File: src/rtl/hazard_stall_control.sv
// -----------------------------------------------------------------------------
// hazard_stall_control
//
// Hazard detection and stall unit for the 5-stage MIPS pipeline. Lives in ID
// beside the forwarding unit and handles the hazards that bypassing cannot
// resolve: load-use, branches compared in ID whose operands are still in
// flight, and reads/reissues of the multi-cycle mult/div unit. A stall holds
// PC and IF/ID and turns the ID/EX entry into a bubble. A saturating counter
// records how many cycles were lost to stalls.
//
// Ports:
//   Clk, Rst                 clock, asynchronous active-low reset
//   Rs_ID, Rt_ID             source register fields of the ID instruction
//   UsesRs_ID, UsesRt_ID     ID instruction actually reads rs / rt
//   Branch_ID                ID instruction is a branch compared in ID
//   MulDivStart_ID           ID instruction is mult/multu/div/divu
//   MfHiLo_ID                ID instruction is mfhi/mflo
//   MemRead_EX, RegWrite_EX  EX instruction is a load / writes a register
//   WriteRegAddress_EX       EX destination register
//   MemRead_MEM              MEM instruction is a load
//   WriteRegAddress_MEM      MEM destination register
//   PCWrite, IFIDWrite       enables, low while stalling
//   IDEXFlush                bubble into ID/EX
//   Stall                    stall asserted this cycle
//   MulDivBusy, MulDivDone   mult/div busy, pulse on its last busy cycle
//   StallCycles              saturating count of stall cycles
// -----------------------------------------------------------------------------
module hazard_stall_control #(
  parameter int MULDIV_LATENCY = 32,
  parameter int CNT_W          = 6,
  parameter int PERF_W         = 16
) (
  input  logic              Clk,
  input  logic              Rst,
  input  logic [4:0]        Rs_ID,
  input  logic [4:0]        Rt_ID,
  input  logic              UsesRs_ID,
  input  logic              UsesRt_ID,
  input  logic              Branch_ID,
  input  logic              MulDivStart_ID,
  input  logic              MfHiLo_ID,
  input  logic              MemRead_EX,
  input  logic              RegWrite_EX,
  input  logic [4:0]        WriteRegAddress_EX,
  input  logic              MemRead_MEM,
  input  logic [4:0]        WriteRegAddress_MEM,
  output logic              PCWrite,
  output logic              IFIDWrite,
  output logic              IDEXFlush,
  output logic              Stall,
  output logic              MulDivBusy,
  output logic              MulDivDone,
  output logic [PERF_W-1:0] StallCycles
);

  typedef enum logic {
    IDLE = 1'b0,
    BUSY = 1'b1
  } md_state_t;

  // Countdown value loaded on issue so that the unit is busy for exactly
  // MULDIV_LATENCY cycles, the last one being the cnt==0 cycle.
  localparam logic [CNT_W-1:0] CNT_LOAD = CNT_W'(MULDIV_LATENCY - 1);

  md_state_t        state;
  md_state_t        next_state;
  logic [CNT_W-1:0] cnt;
  logic [CNT_W-1:0] next_cnt;

  logic rs_match_ex;
  logic rt_match_ex;
  logic rs_match_mem;
  logic rt_match_mem;
  logic load_use;
  logic br_ex;
  logic br_mem;
  logic md_hazard;
  logic raw_stall;
  logic raw_done;

  // Operand matches; $zero is never a real dependency.
  always_comb begin
    rs_match_ex  = UsesRs_ID && (Rs_ID != 5'd0) && (Rs_ID == WriteRegAddress_EX);
    rt_match_ex  = UsesRt_ID && (Rt_ID != 5'd0) && (Rt_ID == WriteRegAddress_EX);
    rs_match_mem = UsesRs_ID && (Rs_ID != 5'd0) && (Rs_ID == WriteRegAddress_MEM);
    rt_match_mem = UsesRt_ID && (Rt_ID != 5'd0) && (Rt_ID == WriteRegAddress_MEM);

    load_use  = MemRead_EX && (rs_match_ex || rt_match_ex);
    br_ex     = Branch_ID && RegWrite_EX && (rs_match_ex || rt_match_ex);
    br_mem    = Branch_ID && MemRead_MEM && (rs_match_mem || rt_match_mem);
    md_hazard = (state == BUSY) && (MulDivStart_ID || MfHiLo_ID);

    raw_stall = load_use || br_ex || br_mem || md_hazard;
  end

  // Mult/div next-state logic. An issue is only accepted when nothing else
  // stalls the ID instruction, otherwise it is simply retried next cycle.
  always_comb begin
    next_state = state;
    next_cnt   = cnt;
    raw_done   = 1'b0;
    case (state)
      IDLE: begin
        if (MulDivStart_ID && !raw_stall) begin
          next_state = BUSY;
          next_cnt   = CNT_LOAD;
        end
      end
      BUSY: begin
        if (cnt == '0) begin
          raw_done   = 1'b1;
          next_state = IDLE;
        end else begin
          next_cnt = cnt - CNT_W'(1);
        end
      end
      default: begin
        next_state = IDLE;
        next_cnt   = '0;
      end
    endcase
  end

  always_ff @(posedge Clk or negedge Rst) begin
    if (!Rst) begin
      state <= IDLE;
      cnt   <= '0;
    end else begin
      state <= next_state;
      cnt   <= next_cnt;
    end
  end

  // Saturating stall counter: holds at all-ones instead of wrapping.
  always_ff @(posedge Clk or negedge Rst) begin
    if (!Rst) begin
      StallCycles <= '0;
    end else if (raw_stall && (StallCycles != '1)) begin
      StallCycles <= StallCycles + PERF_W'(1);
    end
  end

  // While in reset the pipeline is frozen with a bubble in ID/EX, but no
  // stall is reported.
  always_comb begin
    Stall      = Rst && raw_stall;
    PCWrite    = Rst && !raw_stall;
    IFIDWrite  = Rst && !raw_stall;
    IDEXFlush  = !Rst || raw_stall;
    MulDivBusy = Rst && (state == BUSY);
    MulDivDone = Rst && raw_done;
  end

endmodule

File: config.mk
export PLATFORM = asap7
export DESIGN_NAME = hazard_stall_control
export DESIGN_NICKNAME = d
export VERILOG_FILES = /design/src/rtl/hazard_stall_control.sv
export SDC_FILE = /design/constraint.sdc
export NUM_CORES = 1
export LEC_CHECK = 0
export BUFFER_PORTS_ARGS = -buffer_cell BUFx2_ASAP7_75t_R
export CORE_UTILIZATION = 58
export CORNER = WC
export DETAILED_ROUTE_END_ITERATION = 10
export PLACE_DENSITY = 0.95
export SLEW_MARGIN = 20
export SYNTH_ARGS = -nofsm -noshare
export SYNTH_HDL_FRONTEND = slang
export SYNTH_SLANG_ARGS = --single-unit
File: constraint.sdc
# times in ps, capacitances in fF
create_clock -name Clk -period 1064 [get_ports Clk]
set_input_delay 106.4 -clock Clk [delete_from_list [all_inputs] [get_ports Clk]]
set_output_delay 106.4 -clock Clk [all_outputs]
set_load 2 [all_outputs]
**Yosys cells after proc, flatten, opt, wreduce, memory -nomap -nowiden**

Cells that the tools add are included.

- Bits in registers: 23
- Input bits: 30
- Output and inout bits: 22
- Word-level logic and storage cells: 52

- $add $sub $neg: 2
- Eq/ne operators: 7
- Muxes and demuxes: 8
- Bitwise logic cells: 1
- Reduce and logical (&&, ||, !) cells: 31

Operator list:

| kind | number |
|---|---|
| equality test 5 bit | 4 |
| logical AND 1 bit | 18 |
| adder 16 x 1 -> 16 bit (second input constant) | 1 |
| inequality test 16 bit (second input constant) | 1 |
| 2-to-1 mux 6 bit | 2 |
| case mux 6 bit (2 select lines) | 1 |
| nonzero test 5 bit | 2 |
| logical OR 1 bit | 7 |
| zero test 6 bit | 1 |
| subtractor 6 x 1 -> 6 bit (second input constant) | 1 |
| 2-to-1 mux 1 bit | 4 |
| inequality test 2 bit (second input constant) | 2 |
| zero test 1 bit | 2 |
| case mux 1 bit (2 select lines) | 1 |
| AND reduction 2 bit | 1 |
| inverter 1 bit | 1 |

**Depth between registers and ports, before layout**

Gate-level depths: netlist (run 1).

- Word-level depth: 12
- Depth in mapped cells: 8
- Mapped depth without buffers: 6

**Least setup slack after synthesis (run 1)**

Ideal clock, no wire load.

- Path kind: input to output
- From: input Rt_ID[4]
- To: output PCWrite
- Arrival: 477.9 ps
- Required time: 957.6 ps
- Setup slack: 479.7 ps
- Stages on the path: 8
- Path buffers: 2
- Cell sequence: OR4x1 > OA21x2 > AO32x1 > AO211x2 > BUFx3 > OR3x1 > INVx1 > BUFx2

- Cells in the longest elaborated chain, start to end: 10
- Elaborated cells on any way between the ends: 16
- Classes of those cells: 2 x eq/ne; 14 x reduce/logical

RTL lines:

| item | line | RTL |
|---|---|---|
| from (decl) | 36 | `input logic [4:0] Rt_ID,` |
| nonzero test 5 bit | 84, 86 |  |
| logical AND 1 bit | 84, 86 |  |
| logical AND 1 bit | 84 | `rt_match_ex = UsesRt_ID && (Rt_ID != 5'd0) && (Rt_ID == WriteRegAddress_EX);` |
| logical OR 1 bit | 88, 89 |  |
| logical AND 1 bit, on equally long branches | 88, 89 |  |
| logical OR 1 bit | 93 | `raw_stall = load_use \|\| br_ex \|\| br_mem \|\| md_hazard;` |
| logical OR 1 bit (*) (2 in a row) | 93 |  |
| zero test 1 bit (*) | n/a |  |
| logical AND 1 bit (*) | n/a |  |
| to (decl) | 47 | `output logic PCWrite,` |

Every way passes the cells marked *; elsewhere a longest branch is shown, timed or not.

**Worst setup path after layout (run 1)**

- From: input Rt_ID[4]
- To: output PCWrite

- Cells in the longest elaborated chain, start to end: 10
- Elaborated cells on any way between the ends: 16
- Classes of those cells: 2 x eq/ne; 14 x reduce/logical

RTL lines:

| item | line | RTL |
|---|---|---|
| nonzero test 5 bit | 84, 86 |  |
| logical AND 1 bit | 84, 86 |  |
| logical AND 1 bit | 84 |  |
| logical OR 1 bit | 88, 89 |  |
| logical AND 1 bit, on equally long branches | 88, 89 |  |
| logical OR 1 bit | 93 |  |
| logical OR 1 bit (*) (2 in a row) | 93 |  |
| zero test 1 bit (*) | 147 | `PCWrite = Rst && !raw_stall;` |
| logical AND 1 bit (*) | 147 |  |

Marks and branches as above.

==> results.txt, run 1 <==
----------------------------------------------------
[Run status]
  Outcome ... complete, no violations

[Floorplanning]
  Core Footprint ... 39.9 sq um
  DIE AREA ... about 71 sq um
  Die outline height ... 8.45 um
  Starting Density ... 0.605
  Number of placement rows ... 23
  Die X-Extent ... about 8.5 um
  I/O pin count ... between 50 and 60

[Power]
  Final total power ... roughly 110 uW
  Max VDD drop ... roughly 1.1 mV
  Power per unit of standard cell area ... between 3000 and 4000 nW/um^2
  Leak Pwr ... approximately 0.30 uW

[Global routing]
  Pin count of the biggest net entering global routing ... 26
  Gr ovfl total ... 0
  Global-route total usage across every layer ... 0.0826
  Number of global-route vias before repair ... approximately 1800
  Wire length of the first global-routing pass ... 743 um

[CTS]
  Count of H-tree levels built during CTS ... 1
  Clock latency on the worst-skew pair ... 71 ps
  Clock-pin slew reported for the worst setup and hold paths after clock tree synthesis ... ~60 ps
  CTS sink cnt ... 23
  TritonCTS clock tree ... done
  Number of buffers created by CTS ... 3
  Hold bufs inserted after CTS ... 0
  Number of post-CTS setup repair buffers ... 0
  Post-cts repair resize count ... 0
  Buffer cell driving the clock tree root ... BUFx2_ASAP7_75t_R
  Deepest clock path buffer count ... 2

[Drt]
  DR iter-0 viols ... 27
  Remaining antenna violation count ... 0
  Pre-Repair DR Iteration Count ... 3
  Final wirelength ... about 460 um
  Wirelength per Cell ... roughly 1.6 um
  DR vias/cell ... 6.03
  Total via count in the routed design ... 1725
  Post-detailed-route DRC marker count ... 0

[Setup path]
  Number of cell instances on the worst register-to-register path ... 6
  Data arrival at the endpoint of the critical path ... around 480 ps
  Type of the worst setup path ... primary input to primary output
  CP dominant cell by count ... BUFx2_ASAP7_75t_R
  Slowest stage cell on the critical path ... AO211x2_ASAP7_75t_R
  Timing startpoint of the critical path ... Rt_ID[4]
  Setup crit end kind ... primary output
  FF-to-FF setup slack ... between 400 and 500 ps
  Startpoint of the worst-slack reg-to-reg timing path ... StallCycles[1]$_DFFE_PN0P_
  Worst Setup Start Kind ... primary input
  Cell chain of the critical path ... BUFx2 -> OR4x1 -> OA21x2 -> AO32x1 -> AO211x2 -> OR3x1 -> INVx1 -> BUFx2
  CP Data Required Time ... roughly 960 ps
  Worst-path maximum fanout ... 18
  Largest delay contributor family on the critical path ... compound AO/OA/AOI/OAI gates
  Reg-to-reg endpoint ... StallCycles[10]$_DFFE_PN0P_
  Critical path buffers and inverters ... 3
  Slowest stage delay, CP ... between 70 and 80 ps

[Synthesis]
  Sequential fraction of the synthesis area ... 0.361
  Post-synthesis register bit count ... 23
  Flip-flop cell with the highest count after synthesis ... DFFASRHQNx1_ASAP7_75t_R
  Synth Cell Area ... between 20 and 25 sq um
  Total of warnings raised by yosys ... 1
  Async set-reset flop share out of synthesis ... 1.00
  Mean cell area of the mapped netlist ... roughly 0.14 sq um
  Number of unique standard cell types used by synthesis ... 27
  Gate count after technology mapping ... ~170

[STA]
  Max-slew headroom at the worst pin ... 0.488
  Unrepaired setup endpoints after global routing ... false
  Maximum frequency from static timing analysis ... about 1700 MHz
  Period minus WS final ... a little under 600 ps
  Setup Viol. Count Final ... 0
  Max Clock Skew ... around 7 ps
  Period Utilization, post-route ... 0.548
  Final-layout setup total negative slack ... 0 ps
  Final Max Slew Viols ... 0
  Number of hold violations in the final report ... 0
  Slew of the pin with the lowest slew margin ... ~160 ps

[Hold path]
  Tightest Hold Check Type ... primary input to async pin

[Job]
  # Max-Cap Violations ... 0

[Placed design]
  Placer's final routability congestion estimate ... around 0.54
  HPWL after detailed placement ... slightly below 400 um
  Buffers on Ports ... 51

[Layout]
  Fillers ... around 210
  Most common cell after layout, fill and taps aside ... BUFx2_ASAP7_75t_R
  Count of nets after finishing ... 271
  Area added between synthesis and finish ... 25.4%
  Most used cells in the layout excluding fill and tap cells ... 54 x BUFx2_ASAP7_75t_R, 28 x INVx1_ASAP7_75t_R, 25 x XNOR2x2_ASAP7_75t_R, 23 x DFFASRHQNx1_ASAP7_75t_R, 23 x TIEHIx1_ASAP7_75t_R
  Share of cells above drive strength 1 ... 0.475
  Count of antenna diodes in the layout ... 0

----------------------------------------------------
==> worst register-to-register path: stages (launching register included) <==
cell	delay, ps
DFFASRHQNx1_ASAP7_75t_R	134
OR4x1_ASAP7_75t_R	84
OR4x1_ASAP7_75t_R	79
OR3x1_ASAP7_75t_R	96
OA211x2_ASAP7_75t_R	88
OR3x1_ASAP7_75t_R	50
XNOR2x1_ASAP7_75t_R	20
==> flip-flops by register name, indices dropped and copies added (netlist names) <==
| signal | cells |
|---|---|
| StallCycles | 16 |
| state | 1 |
| cnt | 6 |
==> power by group <==
part | switching [uW] | leakage [uW] | internal (uW)
logic | 22.2 | 0.234 | 29.6
registers | 10.8 | 0.0586 | 32.1
clock network | 5.93 | 0.00707 | 5.37
==> cells in the mapped netlist, types with 5 or more instances <==
cell type | count | area, sq um
AND3x1_ASAP7_75t_R | 5 | 0.437
AND4x1_ASAP7_75t_R | 5 | 0.510
OA21x2_ASAP7_75t_R | 5 | 0.510
XNOR2x1_ASAP7_75t_R | 10 | 1.75
AND2x2_ASAP7_75t_R | 6 | 0.525
OR4x1_ASAP7_75t_R | 5 | 0.510
DFFASRHQNx1_ASAP7_75t_R | 23 | 8.72
XNOR2x2_ASAP7_75t_R | 25 | 4.01
OA22x2_ASAP7_75t_R | 5 | 0.729
NOR2x1_ASAP7_75t_R | 6 | 0.525
INVx1_ASAP7_75t_R | 28 | 1.22
OA211x2_ASAP7_75t_R | 13 | 1.52
OR3x1_ASAP7_75t_R | 5 | 0.437
==> layer usage <==
layer  GRT usage  up-vias  part of all wire  wire, um
M4        0.0276       28             0.096        44
M5        0.0359        0             0.061        28
M2         0.149      912              0.31       141
M3         0.189      110              0.53       241
M7             0        -                 0         0
M6             0        0                 0         0
M1             -      675                 -         -
==> worst max path at each step <==
| stage | endpoint | slack [ps] | depth (start not counted) |
|---|---|---|---|
| finish | PCWrite | 481 | 8 |
| global route | StallCycles[10]$_DFFE_PN0P_ | 472 | 6 |
| CTS | PCWrite | 483 | 8 |
| detailed placement | PCWrite | 486 | 8 |
| global placement | IFIDWrite | 489 | 8 |
| floorplan | PCWrite | 480 | 8 |
==> final cells by class <==
type                       count  area, sq um  share of cell area
tap                           46         1.34              0.0443
timing repair buffer          51         3.72               0.123
tie                           23         1.01              0.0332
inverter                      28         1.22              0.0404
sequential                    23         8.72               0.288
multi-input combinational    111         13.9               0.458
clock buffer                   4        0.423              0.0140
==> metrics by stage <==
stage | util | worst slack, ps | hold WS, ps | cell area (sq um) | std cells
after CTS | 0.759 | 483 | 47.9 | 30.3 | 286
after detailed placement | 0.749 | 486 | 91.0 | 29.9 | 282
final | 0.759 | 481 | 50.0 | 30.3 | 286
after global placement | 0.749 | 489 | 89.4 | 29.9 | 282
after floorplan | - | 480 | 78.2 | 25.1 | 189
after global routing | 0.759 | 472 | 52.1 | 30.3 | 286
==> kinds of logic after synthesis <==
group,Yosys count,synth area share
xor gates and xnor gates,35,0.238
buffers and inverters,32,0.0634
and+or+nand+nor,42,0.166
AOI/OAI and AO/OA,34,0.170
DFF,23,0.361
other,1,0.00181
Note: power is estimated with default switching activity, not from simulation.
==> run 2: changes to the inputs <==
--- a/config.mk
+++ b/config.mk
@@ -6,10 +6,10 @@
 export NUM_CORES = 1
 export LEC_CHECK = 0
 export BUFFER_PORTS_ARGS = -buffer_cell BUFx2_ASAP7_75t_R
-export CORE_UTILIZATION = 58
+export CORE_UTILIZATION = 48
 export CORNER = WC
 export DETAILED_ROUTE_END_ITERATION = 10
-export PLACE_DENSITY = 0.95
+export PLACE_DENSITY = 0.88
 export SLEW_MARGIN = 20
 export SYNTH_ARGS = -nofsm -noshare
 export SYNTH_HDL_FRONTEND = slang
==> constraint.sdc (replaced) <==
# times in ps, capacitances in fF
create_clock -name Clk -period 510 [get_ports Clk]
set_input_delay 51 -clock Clk [delete_from_list [all_inputs] [get_ports Clk]]
set_output_delay 51 -clock Clk [all_outputs]
set_load 2 [all_outputs]
==> run 2 against run 1 <==
Net effect:
- via count grew 2.9%
- global-route usage fell by 0.72 points
- non-clock buffer count up 14
- combinational power grew 140%
- flip-flop and latch count is the same
- clock skew is 0.91 ps higher
==> results.txt, run 2 (synthesis gave the netlist of run 1 again) <==
----------------------------------------------------
[Run status]
  Outcome ... complete, no violations (unchanged)

[Floorplanning]
  Starting Density ... 0.510 (was 0.605)
  I/O pin count ... 52 (unchanged)
  Number of placement rows ... 25 (was 23)
  DIE AREA ... 82.7 sq um (was 71.5 sq um)
  Core Footprint ... 47.4 sq um (was 39.9 sq um)
  Die X-Extent ... 9.09 um (was 8.45 um)
  Die outline height ... 9.09 um (was 8.45 um)

[Drt]
  Total via count in the routed design ... 1775 (was 1725)
  Final wirelength ... 463 um (was 456 um)
  Pre-Repair DR Iteration Count ... 4 (was 3)
  DR vias/cell ... 5.84 (was 6.03)
  DR iter-0 viols ... 21 (was 27)
  Post-detailed-route DRC marker count ... 0 (unchanged)
  Remaining antenna violation count ... 0 (unchanged)
  Wirelength per Cell ... 1.52 um (was 1.59 um)

[STA]
  Unrepaired setup endpoints after global routing ... false (unchanged)
  Maximum frequency from static timing analysis ... 2020 MHz
  Final worst-path setup slack ... 14.1 ps (was 481 ps)
  Number of hold violations in the final report ... 0 (unchanged)
  Slew of the pin with the lowest slew margin ... 105 ps (was 164 ps)
  Period Utilization, post-route ... 0.972
  Setup Viol. Count Final ... 0 (unchanged)
  Max-slew headroom at the worst pin ... 0.672 (was 0.488)
  Max Clock Skew ... 8.08 ps (was 7.17 ps)
  Final Max Slew Viols ... 0 (unchanged)
  Final-layout setup total negative slack ... 0 ps (unchanged)
  Period minus WS final ... 496 ps

[Placed design]
  Buffers on Ports ... 51 (unchanged)
  Placer's final routability congestion estimate ... 0.530 (was 0.541)
  Post-DP Area ... 30.9 sq um (was 29.9 sq um)
  Worst setup timing slack at the placement stage ... 26.9 ps (was 486 ps)
  HPWL after detailed placement ... 402 um (was 390 um)

[Setup path]
  Critical path buffers and inverters ... 1 (was 3)
  CP Data Required Time ... 554 ps (was 958 ps)
  FF-to-FF setup slack ... 14 ps (was 484 ps)
  Slowest stage delay, CP ... 106 ps (was 71 ps)
  Reg-to-reg endpoint ... StallCycles[10]$_DFFE_PN0P_ (unchanged)
  Worst-path maximum fanout ... 9 (was 18)
  Slowest stage cell on the critical path ... DFFASRHQNx1_ASAP7_75t_R (was AO211x2_ASAP7_75t_R)
  Type of the worst setup path ... flop to flop (was primary input to primary output)
  Setup crit end kind ... flop (was primary output)
  Number of cell instances on the worst register-to-register path ... 7 (was 6)
  Startpoint of the worst-slack reg-to-reg timing path ... StallCycles[1]$_DFFE_PN0P_ (unchanged)
  Worst Setup Start Kind ... flop (was primary input)
  Largest delay contributor family on the critical path ... simple AND/OR/NAND/NOR gates (was compound AO/OA/AOI/OAI gates)
  Data arrival at the endpoint of the critical path ... 540 ps (was 476 ps)
  Cell chain of the critical path ... OR4x1 -> OR4x1 -> OR3x1 -> BUFx3 -> AND4x1 -> OR3x1 -> XNOR2x1 (was BUFx2 -> OR4x1 -> OA21x2 -> AO32x1 -> AO211x2 -> OR3x1 -> INVx1 -> BUFx2)
  Timing startpoint of the critical path ... StallCycles[1]$_DFFE_PN0P_ (was Rt_ID[4])

[CTS]
  Number of post-CTS setup repair buffers ... 0 (unchanged)
  Number of buffers created by CTS ... 3 (unchanged)
  CTS sink cnt ... 23 (unchanged)
  TritonCTS clock tree ... done (unchanged)
  Clock latency on the worst-skew pair ... 74 ps (was 71 ps)
  Buffer cell driving the clock tree root ... BUFx2_ASAP7_75t_R (unchanged)
  Clock-pin slew reported for the worst setup and hold paths after clock tree synthesis ... 65 ps (was 60 ps)
  Count of H-tree levels built during CTS ... 1 (unchanged)
  Deepest clock path buffer count ... 2 (unchanged)

[Hold path]
  Tightest Hold Check Type ... primary input to flop (was primary input to async pin)
  Depth of the worst hold-timing path ... 3
  Hold Path Origin ... MulDivStart_ID
  Terminating pin of the worst hold path ... cnt[4]$_DFFE_PN0P_

[Layout]
  Area added between synthesis and finish ... 29.7% (was 25.4%)
  Largest regs ... StallCycles x16, cnt x6, state x1 (unchanged)
  Largest register by flop count ... StallCycles (unchanged)
  Final std cell area, no fill ... 31.3 sq um (was 30.3 sq um)
  Most used cells in the layout excluding fill and tap cells ... 67 x BUFx2_ASAP7_75t_R, 28 x INVx1_ASAP7_75t_R, 25 x XNOR2x2_ASAP7_75t_R, 23 x DFFASRHQNx1_ASAP7_75t_R, 23 x TIEHIx1_ASAP7_75t_R (was 54 x BUFx2_ASAP7_75t_R, 28 x INVx1_ASAP7_75t_R, 25 x XNOR2x2_ASAP7_75t_R, 23 x DFFASRHQNx1_ASAP7_75t_R, 23 x TIEHIx1_ASAP7_75t_R)
  Share of cells above drive strength 1 ... 0.504 (was 0.475)
  Flip-flop count of the largest register after layout ... 16 (unchanged)
  Fillers ... 270 (was 213)
  Most common cell after layout, fill and taps aside ... BUFx2_ASAP7_75t_R (unchanged)
  Area used by sequential logic in the layout ... 8.72 sq um (unchanged)
  Count of nets after finishing ... 285 (was 271)
  Footprint of the multi-input gates ... 13.9 sq um (unchanged)
  Count of antenna diodes in the layout ... 0 (unchanged)
  End-of-flow core utilization ... 0.661 (was 0.759)

[Power]
  Power per unit of standard cell area ... 7200 nW/um^2 (was 3510 nW/um^2)
  Leak Pwr ... 0.313 uW (was 0.300 uW)
  Final total power ... 226 uW (was 106 uW)
  Max VDD drop ... 1.51 mV (was 1.10 mV)

[Global routing]
  Global-route total usage across every layer ... 0.0754 (was 0.0826)
  Wire length of the first global-routing pass ... 771 um (was 743 um)
  Number of global-route vias before repair ... 1858 (was 1761)
  Pin count of the biggest net entering global routing ... 19 (was 26)
  Gr ovfl total ... 0 (unchanged)

[Job]
  # Max-Cap Violations ... 0 (unchanged)

----------------------------------------------------
## run 2: changes by cell type in the layout (fill, tap and decap cells not counted)
cell / previous run / this run
BUFx3_ASAP7_75t_R: 0 / 1
INVx4_ASAP7_75t_R: 0 / 1
BUFx10_ASAP7_75t_R: 1 / 0
BUFx2_ASAP7_75t_R: 54 / 67
## run 2: worst max-delay path by stage
stage / to / slack [ps] / depth (start not counted)
6_report: StallCycles[10]$_DFFE_PN0P_ / 14 / 7
5_1_grt: StallCycles[10]$_DFFE_PN0P_ / 0.1 / 7
4_1_cts: StallCycles[10]$_DFFE_PN0P_ / 15 / 7
3_5_place_dp: StallCycles[10]$_DFFE_PN0P_ / 27 / 7
3_3_place_gp: StallCycles[10]$_DFFE_PN0P_ / 36 / 7
2_1_floorplan: StallCycles[8]$_DFFE_PN0P_ / 15 / 6
## run 2: power breakdown
group | switching, uW | leakage (uW) | total (uW) | internal [uW]
logic | 56.6 | 0.251 | 125 | 68.3
clock network | 13.3 | 0.00424 | 19.0 | 5.64
registers | 14.5 | 0.0586 | 81.5 | 66.9
total | 84.5 | 0.313 | 226 | 141
## run 2: timing repair
item                      4_1_cts  5_1_grt
hold endpoints to repair        9        0
hold buffers                    2        0
resized for setup               0        0
## run 2: layout make-up
cell class	instances	share of cell area
Tie cell	23	0.0321
Sequential cell	23	0.278
Clock inverter	1	0.00279
Timing Repair Buffer	65	0.152
Clock buffer	3	0.00698
Tap cell	50	0.0465
Multi-Input combinational cell	111	0.443
Inverter	28	0.0391
## run 2: routing by layer
metal / up-vias / wire length, um / global-route usage
M5: 0 / 30 / 0.0417
M3: 110 / 230 / 0.151
M7: - / 0 / 0
M4: 26 / 53 / 0.0290
M6: 0 / 0 / 0
M1: 706 / - / -
M2: 933 / 149 / 0.148
## run 2: worst reg2reg max path, delay by kind of cell (launching register included)
family	cells	stage delay, ps
xor+xnor	1	20
flops	1	106
buf+inv	1	48
simple gates	5	292
## run 2: metrics by stage
stage                     cells  hold WS [ps]
after floorplan             189          22.8
after global placement      298          61.9
after detailed placement    298          62.8
after CTS                   304          10.4
after global routing        304          9.42
final                       304          14.3
==> run 3: changes to the inputs <==
--- a/config.mk
+++ b/config.mk
@@ -6,10 +6,11 @@
 export NUM_CORES = 1
 export LEC_CHECK = 0
 export BUFFER_PORTS_ARGS = -buffer_cell BUFx2_ASAP7_75t_R
-export CORE_UTILIZATION = 48
+export CORE_UTILIZATION = 50
 export CORNER = WC
+export CTS_BUF_LIST = BUFx4_ASAP7_75t_R
 export DETAILED_ROUTE_END_ITERATION = 10
-export PLACE_DENSITY = 0.88
+export PLACE_DENSITY = 0.9
 export SLEW_MARGIN = 20
 export SYNTH_ARGS = -nofsm -noshare
 export SYNTH_HDL_FRONTEND = slang
==> run 3 against run 2 <==
Net effect:
- clock skew shrank 3.4 ps
- via count grew 0.90%
- final area grew 0.28%
- clock-buffer cell count is the same
- fmax grew 1.6%
- sequential share of layout area shrank 0.077 points
- non-clock buffer count is the same
- critical path type unchanged
==> results.txt, run 3 (synthesis gave the netlist of run 1 again) <==
----------------------------------------------------
[Layout]
  Flip-flop count of the largest register after layout ... 16 (unchanged)
  Count of antenna diodes in the layout ... 0 (unchanged)
  Final std cell area, no fill ... 31.4 sq um (was 31.3 sq um)
  Most used cells in the layout excluding fill and tap cells ... 64 x BUFx2_ASAP7_75t_R, 28 x INVx1_ASAP7_75t_R, 25 x XNOR2x2_ASAP7_75t_R, 23 x DFFASRHQNx1_ASAP7_75t_R, 23 x TIEHIx1_ASAP7_75t_R (was 67 x BUFx2_ASAP7_75t_R, 28 x INVx1_ASAP7_75t_R, 25 x XNOR2x2_ASAP7_75t_R, 23 x DFFASRHQNx1_ASAP7_75t_R, 23 x TIEHIx1_ASAP7_75t_R)
  Largest register by flop count ... StallCycles (unchanged)
  End-of-flow core utilization ... 0.673 (was 0.661)
  Count of nets after finishing ... 285 (unchanged)
  Share of cells above drive strength 1 ... 0.504 (unchanged)
  Post-route insts no fill ... 304 (unchanged)
  Most common cell after layout, fill and taps aside ... BUFx2_ASAP7_75t_R (unchanged)
  Area added between synthesis and finish ... 30.1% (was 29.7%)
  Largest regs ... StallCycles x16, cnt x6, state x1 (unchanged)

[Setup path]
  Slowest stage cell on the critical path ... DFFASRHQNx1_ASAP7_75t_R (unchanged)
  Reg-to-reg endpoint ... StallCycles[10]$_DFFE_PN0P_ (unchanged)
  Setup crit end kind ... flop (unchanged)
  Worst Setup Start Kind ... flop (unchanged)
  CP Data Required Time ... 557 ps (was 554 ps)
  Type of the worst setup path ... flop to flop (unchanged)
  Slowest stage delay, CP ... 99 ps (was 106 ps)
  Cell chain of the critical path ... OR4x1 -> OR4x1 -> OR3x1 -> OA211x2 -> OR3x1 -> XNOR2x1 (was OR4x1 -> OR4x1 -> OR3x1 -> BUFx3 -> AND4x1 -> OR3x1 -> XNOR2x1)
  Number of cell instances on the worst register-to-register path ... 6 (was 7)
  FF-to-FF setup slack ... 22 ps (was 14 ps)
  Worst-path maximum fanout ... 9 (unchanged)
  Data arrival at the endpoint of the critical path ... 535 ps (was 540 ps)
  Startpoint of the worst-slack reg-to-reg timing path ... StallCycles[2]$_DFFE_PN0P_ (was StallCycles[1]$_DFFE_PN0P_)

[STA]
  Period Utilization, post-route ... 0.957 (was 0.972)
  Setup Viol. Count Final ... 0 (unchanged)
  Max Clock Skew ... 4.66 ps (was 8.08 ps)
  Max-slew headroom at the worst pin ... 0.677 (was 0.672)
  Slew of the pin with the lowest slew margin ... 103 ps (was 105 ps)
  Final-layout setup total negative slack ... 0 ps (unchanged)
  Maximum frequency from static timing analysis ... 2050 MHz (was 2020 MHz)
  Final Max Slew Viols ... 0 (unchanged)
  Period minus WS final ... 488 ps (was 496 ps)
  Unrepaired setup endpoints after global routing ... false (unchanged)
  Number of hold violations in the final report ... 0 (unchanged)

[Global routing]
  Number of global-route vias before repair ... 1800 (was 1858)
  Wire length of the first global-routing pass ... 734 um (was 771 um)
  Global-route total usage across every layer ... 0.0727 (was 0.0754)
  Pin count of the biggest net entering global routing ... 19 (unchanged)
  Gr ovfl total ... 0 (unchanged)

[Run status]
  Outcome ... complete, no violations (unchanged)

[Placed design]
  Placer's final routability congestion estimate ... 0.512 (was 0.530)
  Buffers on Ports ... 51 (unchanged)
  Post-DP Area ... 30.9 sq um (unchanged)
  Dpl cells ... 298 (unchanged)
  HPWL after detailed placement ... 394 um (was 402 um)

[Hold path]
  Hold Path Origin ... MulDivStart_ID (unchanged)
  Terminating pin of the worst hold path ... cnt[4]$_DFFE_PN0P_ (unchanged)
  Tightest Hold Check Type ... primary input to flop (unchanged)
  Depth of the worst hold-timing path ... 3 (unchanged)

[CTS]
  Post-cts repair resize count ... 0 (unchanged)
  Number of post-CTS setup repair buffers ... 0 (unchanged)
  Buffer cell driving the clock tree root ... BUFx4_ASAP7_75t_R (was BUFx2_ASAP7_75t_R)
  TritonCTS clock tree ... done (unchanged)
  Count of H-tree levels built during CTS ... 1 (unchanged)
  Clock latency on the worst-skew pair ... 77 ps (was 74 ps)
  Clock-pin slew reported for the worst setup and hold paths after clock tree synthesis ... 39 ps (was 65 ps)
  CTS sink cnt ... 23 (unchanged)
  Deepest clock path buffer count ... 2 (unchanged)
  Hold bufs inserted after CTS ... 2 (unchanged)
  Number of buffers created by CTS ... 3 (unchanged)

[Floorplanning]
  Die outline height ... 8.95 um (was 9.09 um)
  Core Footprint ... 46.7 sq um (was 47.4 sq um)
  I/O pin count ... 52 (unchanged)
  Number of placement rows ... 25 (unchanged)
  Starting Density ... 0.518 (was 0.510)
  Die X-Extent ... 8.95 um (was 9.09 um)
  DIE AREA ... 80.1 sq um (was 82.7 sq um)

[Drt]
  Pre-Repair DR Iteration Count ... 4 (unchanged)
  Post-detailed-route DRC marker count ... 0 (unchanged)
  Remaining antenna violation count ... 0 (unchanged)
  Total via count in the routed design ... 1791 (was 1775)
  Final wirelength ... 450 um (was 463 um)
  Wirelength per Cell ... 1.48 um (was 1.52 um)
  DR vias/cell ... 5.89 (was 5.84)
  DR iter-0 viols ... 46 (was 21)

[Power]
  Power per unit of standard cell area ... 7290 nW/um^2 (was 7200 nW/um^2)
  Leak Pwr ... 0.316 uW (was 0.313 uW)
  Max VDD drop ... 1.73 mV (was 1.51 mV)

[Job]
  # Max-Cap Violations ... 0 (unchanged)

----------------------------------------------------
==> run 3: changes by cell type in the layout (fill, tap and decap cells not counted) <==
cell / previous run / this run
BUFx4_ASAP7_75t_R: 0 / 3
BUFx2_ASAP7_75t_R: 67 / 64
==> run 3: worst max-delay path: cells and delay by family (launching register included) <==
family | cells | cell delay (ps)
and+or+nand+nor | 4 | 267
DFF | 1 | 99
AOI/OAI and AO/OA | 1 | 72
xor gates and xnor gates | 1 | 19
==> run 3: how the worst max path moves through the flow <==
stage	startpoint	end	slack, ps	depth (start not counted)
floorplan	StallCycles[1]$_DFFE_PN0P_	StallCycles[8]$_DFFE_PN0P_	15	6
global placement	StallCycles[2]$_DFFE_PN0P_	StallCycles[10]$_DFFE_PN0P_	38	6
global route	state$_DFF_PN0_	PCWrite	6	5
finish	StallCycles[2]$_DFFE_PN0P_	StallCycles[10]$_DFFE_PN0P_	22	6
detailed placement	StallCycles[2]$_DFFE_PN0P_	StallCycles[10]$_DFFE_PN0P_	28	6
CTS	StallCycles[2]$_DFFE_PN0P_	StallCycles[10]$_DFFE_PN0P_	22	6
==> run 3: layout make-up <==
type | instances | area, sq um
Tap cell | 50 | 1.46
Clock inverter | 1 | 0.0875
Multi-Input combinational cell | 111 | 13.9
Clock buffer | 3 | 0.306
Inverter | 28 | 1.22
Fill cell | 250 | 15.2
Sequential cell | 23 | 8.72
Tie cell | 23 | 1.01
Timing Repair Buffer | 65 | 4.75
==> run 3: layer usage <==
layer / global-route usage / wire, um
M5: 0.0379 / 28
M2: 0.137 / 139
M7: 0 / 0
M3: 0.153 / 227
M4: 0.0278 / 54
M6: 0 / 0
==> run 3: power by group <==
| part | internal [uW] | switching [uW] |
|---|---|---|
| logic | 68.3 | 56.4 |
| clock network | 9.14 | 13.1 |
| registers | 67.0 | 14.6 |
==> run 3: through the flow <==
| stage | total power (uW) | hold WS (ps) | setup WS [ps] |
|---|---|---|---|
| finish | 229 | 13.3 | 22.2 |
| global route | 238 | 15.6 | 6.44 |
| CTS | 230 | 11.8 | 22.4 |
| detailed placement | 208 | 64.8 | 27.7 |
| global placement | 205 | 64.0 | 37.5 |
| floorplan | 172 | 22.8 | 14.6 |
